### src/rtl/mem_bus_arbiter.sv
// Two-master data-bus arbiter: registered grant, fixed priority to master 0.
// Optional master-1 starvation guard is built when ARB_STARVE_GUARD_EN is defined.
module mem_bus_arbiter #(
    parameter int STARVE_LIMIT = 8,
    parameter int ADDR_W       = 32
) (
    input  logic              clk,
    input  logic              reset,
    input  logic              req0,
    input  logic              rd0,
    input  logic              wr0,
    input  logic [ADDR_W-1:0] addr0,
    input  logic [31:0]       wdata0,
    input  logic              req1,
    input  logic              rd1,
    input  logic              wr1,
    input  logic [ADDR_W-1:0] addr1,
    input  logic [31:0]       wdata1,
    output logic              ack0,
    output logic              ack1,
    output logic [31:0]       rdata0,
    output logic [31:0]       rdata1,
    output logic              stall0,
    output logic              bus_rd,
    output logic              bus_wr,
    output logic [ADDR_W-1:0] bus_addr,
    output logic [31:0]       bus_wdata,
    input  logic [31:0]       bus_rdata
);

    typedef enum logic [1:0] {
        IDLE = 2'b00,
        G0   = 2'b01,
        G1   = 2'b10
    } state_t;

    state_t state, state_nxt;
    logic   starve_hit;

    if (STARVE_LIMIT < 1 || STARVE_LIMIT > 255) begin : g_bad_limit
        $error("mem_bus_arbiter: STARVE_LIMIT must be in 1..255");
    end

`ifdef ARB_STARVE_GUARD_EN
    logic [7:0] wait1;

    // Counts cycles master 1 has been kept waiting; saturates rather than wrapping.
    always_ff @(posedge clk or posedge reset) begin
        if (reset) begin
            wait1 <= '0;
        end else if (state == G1 || !req1) begin
            wait1 <= '0;
        end else if (wait1 != 8'hFF) begin
            wait1 <= wait1 + 8'd1;
        end
    end

    assign starve_hit = (wait1 >= 8'(STARVE_LIMIT));
`else
    assign starve_hit = 1'b0;
`endif

    // NOTE: registered state uses non-blocking assignments so every flop samples pre-edge values.
    always_ff @(posedge clk or posedge reset) begin
        if (reset) begin
            state <= IDLE;
        end else begin
            state <= state_nxt;
        end
    end

    // NOTE: every combinational output gets a default first, so no path leaves it unassigned (no latch).
    always_comb begin
        state_nxt = IDLE;
        ack0      = 1'b0;
        ack1      = 1'b0;
        rdata0    = '0;
        rdata1    = '0;
        bus_rd    = 1'b0;
        bus_wr    = 1'b0;
        bus_addr  = '0;
        bus_wdata = '0;

        if (req0 && req1) begin
            state_nxt = starve_hit ? G1 : G0;
        end else if (req0) begin
            state_nxt = G0;
        end else if (req1) begin
            state_nxt = G1;
        end

        // Write wins when rd and wr are both set; req with no strobe is a null cycle.
        unique case (state)
            G0: begin
                ack0      = req0;
                rdata0    = bus_rdata;
                bus_addr  = addr0;
                bus_wdata = wdata0;
                bus_wr    = req0 & wr0;
                bus_rd    = req0 & rd0 & ~wr0;
            end
            G1: begin
                ack1      = req1;
                rdata1    = bus_rdata;
                bus_addr  = addr1;
                bus_wdata = wdata1;
                bus_wr    = req1 & wr1;
                bus_rd    = req1 & rd1 & ~wr1;
            end
            default: ;
        endcase
    end

    // Depends only on req0 and the registered state, never on req1.
    assign stall0 = req0 & ~((state == G0) & req0);

endmodule

### config.mk
export PLATFORM = ihp-sg13g2
export DESIGN_NAME = mem_bus_arbiter
export DESIGN_NICKNAME = d
export VERILOG_FILES = /design/src/rtl/mem_bus_arbiter.sv
export SDC_FILE = /design/constraint.sdc
export NUM_CORES = 1
export LEC_CHECK = 0
export ABC_AREA = 1
export BUFFER_PORTS_ARGS = -buffer_cell sg13g2_buf_4
export CAP_MARGIN = 30
export CORE_MARGIN = 20
export CORE_UTILIZATION = 32
export CTS_CLUSTER_SIZE = 8
export DETAILED_ROUTE_END_ITERATION = 7
export GPL_TIMING_DRIVEN = 0
export PLACE_DENSITY = 0.88
export SLEW_MARGIN = 20
export SYNTH_ARGS = -nofsm -noshare
export SYNTH_HDL_FRONTEND = slang
export SYNTH_SLANG_ARGS = --single-unit
export TNS_END_PERCENT = 100
### constraint.sdc
create_clock -name clk -period 2.49 [get_ports clk]
set_clock_uncertainty 0.2 [all_clocks]
set_input_delay 0.3735 -clock clk [delete_from_list [all_inputs] [get_ports clk]]
set_output_delay 0.3735 -clock clk [all_outputs]
set_load 0.1 [all_outputs]
==> run summary, run 1 <==
The flow ran to the end, and the final reports show no timing, DRC or antenna violations. The first-pass GRT wire length is 25.3 mm. The total via count in the routed design came out at approximately 3,100. The most critical setup path has its endpoint at rdata1[13]. For this run, the number of Yosys warnings is 1. By area, the combinational part of the netlist is dominated by simple AND/OR/NAND/NOR gates. The worst stage delay on the critical path came out at 200 ps.

The initial utilization of the core area, before any placement, comes to 0.332. Summed over all nets, wire length on Metal3 after detailed routing comes to 8.30 mm. The total of fill cells in the finished design is 255. The via count of the first global-routing pass is between 2,000 and 3,000. Counting every sink on the clock net gives 2. The number of CTS-inserted buffers came out at 3. The total leakage power came out at 0.149 uW. The worst pin sits at a relative slew slack of 0.913. The largest registers in the layout are state x2. In the finished design, the share of the clock period the worst path needs comes to 0.805. Walking the worst path, the cells encountered are inv_2 -> nand2_1 -> buf_4 -> buf_8 -> buf_1 -> buf_4 -> buf_1 -> nor2_1 -> buf_4. The number of failing setup endpoints in the final timing report is 0. The compound-cell area share of the yosys netlist came out at 0.224. For the final routed database, the setup TNS stands at 0 ps. Based on the critical path, the design can be clocked at up to 499 MHz. The number of gates resized after CTS was 0.

The pin count of the biggest net entering global routing came out at 9. The first detailed-routing pass ran for 4 iterations. Setup repair after global routing left no endpoint under its margin. The initialized floorplan defines 23 standard-cell rows. The total power density per cell area is 128 nW/um^2.

The count of final hold-check violations was 0. The net count after synthesis is 498. The total count of max-transition violations in the final report came to 0. The buffer count from post-CTS setup fixing is 0.

During placement, the flow inserted port buffers numbering 300. The portion of synthesized cell area occupied by the leading cell type is 0.224. Counting tap cells, the placed design contains a total of 650 instances. The detailed placement HPWL is 17.2 mm.

After detailed routing, the number of vias per cell comes to approximately 4.8. The repair_antennas step left the layout with diodes totalling 0. In this run, distinct cell masters in the synthesized netlist total 14. The final antenna-violating net count is 0. The register with the most flip-flops in the layout has 2 of them. The most common cell after layout, fill and taps aside is buf_4. The gate count after technology mapping came out at 330.

The hold buffer count at CTS came out at 0. By area the synthesized netlist is led by o21ai_1, inv_1, nand2_1. The peak fanout along the critical path came out at 8. After clock tree synthesis, the clock-pin slew on the worst setup and hold paths is 20 ps.

The number of standard cells in the layout, taps in and fillers out is 653. The number of I/O pins came out at 301. The routed wire length came out at 18.1 mm. The worst setup path is captured at an output pin. The register area share after synthesis is 0.0378.

The switching share of power is 0.596. The cell with the most instances on the worst path is buf_4. The largest individual stage delay along the critical path comes from the cell buf_1. The global placement routability congestion is 0.665. Of the post-synthesis cell area, the part taken by muxes is 0.

The required time at the endpoint of the critical path came out at around 1900 ps. The die is roughly 130 um tall. Compared with the post-synthesis result, the final layout area differs by 175%. state holds more flip-flops than any other register. The combinational share of power is 0.890. The TritonCTS clock tree is done. The number of synthesized register bits came out at 2. For the pin with the worst max-slew slack, the measured transition is between 200 and 250 ps.

The cell-internal power is 368 uW. The worst setup slack before clock tree synthesis came out at 653 ps. The cell accounting for the most synthesized area is o21ai_1.

The number of antenna violations at the first check in global routing is 0. The deepest level of the CTS H-tree came out at 1. The share of total power dissipated in sequential elements is 0.050.

The total of max-cap violations came out at 0. The net count of the finished layout is 823. The detailed router put a total of a little under 9 mm of wire on Metal2.

The clock network power share is 0.060. STA classifies the critical path startpoint as a register. The maximum buffer depth of the clock tree is 2. The post-route worst setup slack is 486 ps. Measured on the finished design, the core utilization comes to 0.914. The worst hold path belongs to the class input port to register. The post-synthesis cell area came out at 2590 um^2. The floorplan step defined a core boundary enclosing 7800 um^2. The cell count of the worst hold path came out at 1.

After detailed routing, the average wire length per cell comes to 27.7 um. The max-fanout violation count came to 0. The flow inserted 0 tap cells. The maximum vdd drop came out at 0.745 mV.

The routed wire length on Metal4 came out at 876 um. In the final layout, the share of cells above drive strength 1 is 0.499. The average instance area after synthesis came out at just under 8 um^2. The aggregate global routing overflow came out at 0.

The die outline area came out at 16,900 um^2. The clock period minus worst slack is approximately 2000 ps. For this run, the total global-route usage over all layers was measured as 0.141. From left edge to right edge, the die measures 130 um. The data arrival time of the worst path is approximately 1400 ps. The synthesized-area fraction occupied by and/or/nand/nor cells is 0.407. In the layout the commonest cells are buf_4, inv_1, nand2_1. The DRC marker count from the first detailed-route iteration came out at between 150 and 200. The critical path starts at state[0]. Clock tree synthesis selected as its root buffer the cell buf_4. The worst setup path is of the register to output pin kind.

For this run, design rule violations remaining after detail routing come to 0. The xor-xnor portion of the synthesized cell area came out at 0. The switching power summed over all nets came out at 543 uW.
==> worst min path at each step <==
| stage | slack [ps] | startpoint | to |
|---|---|---|---|
| after global routing | 120 | req0 | state[0] |
| after detailed placement | 280 | req0 | state[0] |
| after floorplan | 210 | req0 | state[0] |
| after global placement | 280 | req0 | state[0] |
| after CTS | 120 | req0 | state[0] |
| final | 120 | req0 | state[0] |
==> layout make-up <==
type,instances,area (um^2),share of cell area
Clock buffer,3,43.5,0.00610
Inverter,100,546,0.0766
Sequential cell,2,98.0,0.0137
Buffer,21,312,0.0437
Timing Repair Buffer,320,4500,0.631
Multi-Input combinational cell,207,1630,0.229
==> routing by layer <==
layer | part of all wire | global-route usage | vias to the layer above
Metal1 | - | - | 1590
Metal2 | 0.49 | 0.364 | 1394
Metal4 | 0.048 | 0.00720 | 0
Metal3 | 0.46 | 0.215 | 118
Metal5 | 0 | 0 | -
==> power groups by stage <==
| stage | sequential (uW) | combinational [uW] | clock [uW] |
|---|---|---|---|
| after floorplan | 45.4 | 487 | 0 |
| after global placement | 45.5 | 787 | 0 |
| after detailed placement | 45.6 | 809 | 0 |
| after CTS | 45.4 | 810 | 55.1 |
| after global routing | 45.6 | 837 | 56.5 |
| final | 45.4 | 810 | 54.7 |
==> kinds of logic after synthesis <==
kind of cell	Yosys count
compound gates	64
buf+inv	121
flops	2
simple gates	143
==> Yosys cell counts <==
cell	n
inv_1	99
nor2_2	1
o21ai_1	64
buf_2	9
nor2_1	66
buf_1	1
dfrbpq_1	2
buf_8	7
nand3_1	1
nor2b_2	1
buf_4	4
nand2_1	71
nor2b_1	3
inv_2	1
==> critical path, delay by kind of cell, from the launching register on <==
family,cells,cell delay (ps)
buffers and inverters,7,950
DFF,1,190
and+or+nand+nor,2,140
==> through the flow <==
step	hold WS, ps	power, uW	area, um^2
after floorplan	206	533	2590
after global placement	276	833	6950
after detailed placement	279	855	7090
after CTS	124	911	7130
after global routing	122	939	7130
final	124	911	7130
(Power assumes the default switching activity.)
==> run 2: changes to the inputs <==
--- a/config.mk
+++ b/config.mk
@@ -5,15 +5,15 @@
 export SDC_FILE = /design/constraint.sdc
 export NUM_CORES = 1
 export LEC_CHECK = 0
-export ABC_AREA = 1
+export ABC_AREA = 0
 export BUFFER_PORTS_ARGS = -buffer_cell sg13g2_buf_4
 export CAP_MARGIN = 30
 export CORE_MARGIN = 20
-export CORE_UTILIZATION = 32
+export CORE_UTILIZATION = 27
 export CTS_CLUSTER_SIZE = 8
 export DETAILED_ROUTE_END_ITERATION = 7
 export GPL_TIMING_DRIVEN = 0
-export PLACE_DENSITY = 0.88
+export PLACE_DENSITY = 0.84
 export SLEW_MARGIN = 20
 export SYNTH_ARGS = -nofsm -noshare
 export SYNTH_HDL_FRONTEND = slang
==> constraint.sdc (replaced) <==
create_clock -name clk -period 2.1 [get_ports clk]
set_clock_uncertainty 0.2 [all_clocks]
set_input_delay 0.315 -clock clk [delete_from_list [all_inputs] [get_ports clk]]
set_output_delay 0.315 -clock clk [all_outputs]
set_load 0.1 [all_outputs]
==> run 2 against run 1 <==
Clock-buffer cell count is the same. Global-route usage shrank 0.11 points. Sequential share of layout area grew 0.091 points. Core utilization shrank 0.34 points. Area after synthesis shrank 18%. Sequential cell count is the same. Sequential power grew 18%. Design area shrank 6.2%. Critical endpoint is now rdata1[30]. Largest cell class unchanged.
==> run summary, run 2 <==
In the layout the commonest cells are buf_4, inv_1, and2_1. The total leakage power came out at 0.147 uW. The number of placed instances, taps included, is 553. The number of standard cells in the layout, taps in and fillers out came out at around 560.

The required time at the endpoint of the critical path came out at between 1500 and 2000 ps. The worst hold path belongs to the class input port to register. The detailed router finished its first iteration with around 160 violations. The Metal2 wire length came out at a little over 9 mm. The clock network power share is 0.062.

The routed wire length on Metal4 is between 500 and 600 um. The fraction of layout instances using a drive strength above 1 is 0.592. The first-pass GRT wire length came out at 24.1 mm. Summed over all instances, the cell type with the most area after synthesis is a22oi_1. The global placement routability congestion came out at between 0.6 and 0.7. The most repeated cell in the gate-level netlist after synthesis is inv_1.

The via density per instance came out at 4.99. The average instance area after synthesis is 9.21 um^2. The detailed placement HPWL is 16.8 mm. By area the synthesized netlist is led by a22oi_1, and2_1, inv_1. In this run the power spent charging and discharging nets is 634 uW. After detailed routing, the total wire length is between 15 and 20 mm. The number of synthesized register bits came out at 2. Across all layers, the routed design uses ~2,800 vias.

The peak fanout along the critical path came out at 8. The number of cell rows is 22. For this run, the number of Yosys warnings is 1. The most frequently used flop master after synthesis is dfrbpq_1. The buffer count from post-CTS setup fixing came out at 0.

The count of final hold-check violations came out at 0. Setup repair after global routing left no endpoint under its margin. For the worst setup path, the data arrival time is 1440 ps. Setup violations remaining at the end of the flow were counted as 0. The worst stage delay on the critical path came out at 190 ps. For this design, the slowest cell found on the critical path is dfrbpq_1. The amount of wire on Metal3 after detailed routing is slightly above 8 mm. TritonCTS built the clock tree. In this run the tool buffered the top-level ports with 300 buffer cells. The tapcell count came out at 0. The slew at the pin with the worst max-slew slack came out at between 200 and 250 ps. The headroom to the max-slew limit is 0.918. The total of max-cap violations is 0. The number of antenna violations at the first check in global routing is 0. The number of CTS-inserted buffers came out at 3. The total count of max-transition violations in the final report is 0. The largest registers in the layout are state x2. The post-route clock period utilization came out at 0.930. In this run the count of I/O pins placed on the die edge is between 300 and 400. The total cell area reported by yosys after synthesis came out at 2130 um^2. The die covers 16,600 um^2. The cell-internal power came out at 445 uW. The max-fanout violation count is 0. CTS built an H-tree with a depth of 1. Summing internal, switching and leakage power gives 1080 uW. The final routed wire length divided by cell count is 32.2 um. The area of the placeable core came out at 7340 um^2. The clock sink count came out at 2. For this run the aggregate overflow at the end of global routing stands at 0. The via count of the first global-routing pass is 2,709. The worst setup path is launched from a register. When the netlist entered floorplanning its net count stood at 399. In the routed design, unresolved DRC markers number 0.

The share of synthesized area in the top cell type comes to 0.327. The number of optimization iterations in the first detailed-route pass came out at 4. The register with the most flip-flops is state.

For the final routed database, the setup TNS stands at 0 ps. The maximum vdd drop came out at 2.71 mV. The signal on the critical path passes through nor2b_2 -> buf_8 -> buf_2 -> buf_8 -> buf_2 -> buf_8 -> buf_1 -> and2_1 -> buf_4. The most common cell after layout, fill and taps aside is buf_4. The CTS clock-pin slew for the worst setup and hold paths came out at 20 ps. The synthesized netlist contains 11 unique library cells.

The combinational share of power is 0.889. The register share of total power came out at 0.050. The repair_antennas step left the layout with diodes totalling 0. The initial utilization of the core area, before any placement, comes to 0.290. The switching share of power came out at 0.588. The final antenna-violating net count came out at 0.

The gate count after technology mapping came out at 231. The flip-flop count of the largest register, all copies and words added is 2. The clock period minus worst slack came out at 1950 ps. From bottom edge to top edge, the die measures 129 um.

The flow ran to the end, and the final reports show no timing, DRC or antenna violations. The area after detailed placement is 6640 um^2. The pin count of the biggest net entering global routing came out at 9. The area overhead of the layout relative to synthesis came out at 214%. The tree is rooted in a buf_4. The cell that appears most often on the critical path is buf_8. The post-synthesis cell area came out at 2130 um^2. The number of nets in the layout is 726. Counting instances in the post-synthesis netlist gives the leading cell types as inv_1, and2_1, a22oi_1, buf_2, buf_8. In the global route stage, overall resource usage came out at 0.140.

The maximum buffer depth of the clock tree is 2. The total power density per cell area came out at 161 nW/um^2. The uppermost layer routed is Metal4. The upper clock frequency limit is 512 MHz.

The category of the most critical setup path is register to output pin. The register area share after synthesis came out at 0.0461. The post-route cell area came out at ~6700 um^2. The worst setup path is captured at an output pin. The die width came out at about 130 um.
-- run 2: through the flow --
step	worst slack, ps	util	hold WS (ps)
6_report	147	0.911	69.8
4_1_cts	67.0	0.911	67.9
2_1_floorplan	533	-	147
3_3_place_gp	749	0.883	225
5_1_grt	67.4	0.911	70.4
3_5_place_dp	159	0.904	226
-- run 2: worst paths after layout --
check	endpoint	slack (ps)	cells after the start	startpoint
worst max-delay path	rdata1[30]	150	9	state[1]
worst min-delay path	state[0]	70	1	req0
max in group asynchronous	state[0]	1490	2	reset
min in group asynchronous	state[1]	190	2	reset
-- run 2: area by class of cell --
class	count	area, um^2
clock buffers	3	43.5
flip-flops and latches	2	98.0
inverters	67	365
multi-input cells	140	1390
fillers	231	655
plain buffers	22	272
repair buffers	322	4520
-- run 2: worst max-delay path: cells and delay by family, from the launching register on --
kind / cells / cell delay (ps)
buffers and inverters: 7 / 850
DFF: 1 / 190
and+or+nand+nor: 2 / 250
-- run 2: metal layers --
layer / global-route usage / vias up
Metal3: 0.220 / 83
Metal2: 0.355 / 1293
Metal1: - / 1396
Metal4: 0.00230 / 0
Metal5: 0 / -
-- run 2: power by group through the flow --
stage,Sequential [uW],Combinational [uW],Clock [uW]
floorplan,53.7,569,0
global placement,53.8,931,0
detailed placement,53.9,956,0
CTS,53.6,958,67.6
finish,53.6,959,66.6
global route,53.8,987,69.8
-- run 2: timing repair --
action,4_1_cts,5_1_grt
resized for setup,1,1
setup endpoints to repair,8,8
hold buffers,0,0
-- run 2: kinds of logic (layout without fill, tap and decap cells) --
family / count (synthesis) / count (layout) / share of synthesized area
buffers and inverters: 89 / 414 / 0.300
AO/OA/AOI/OAI: 64 / 64 / 0.327
AND/OR/NAND/NOR: 76 / 76 / 0.328
flip-flops: 2 / 2 / 0.0461
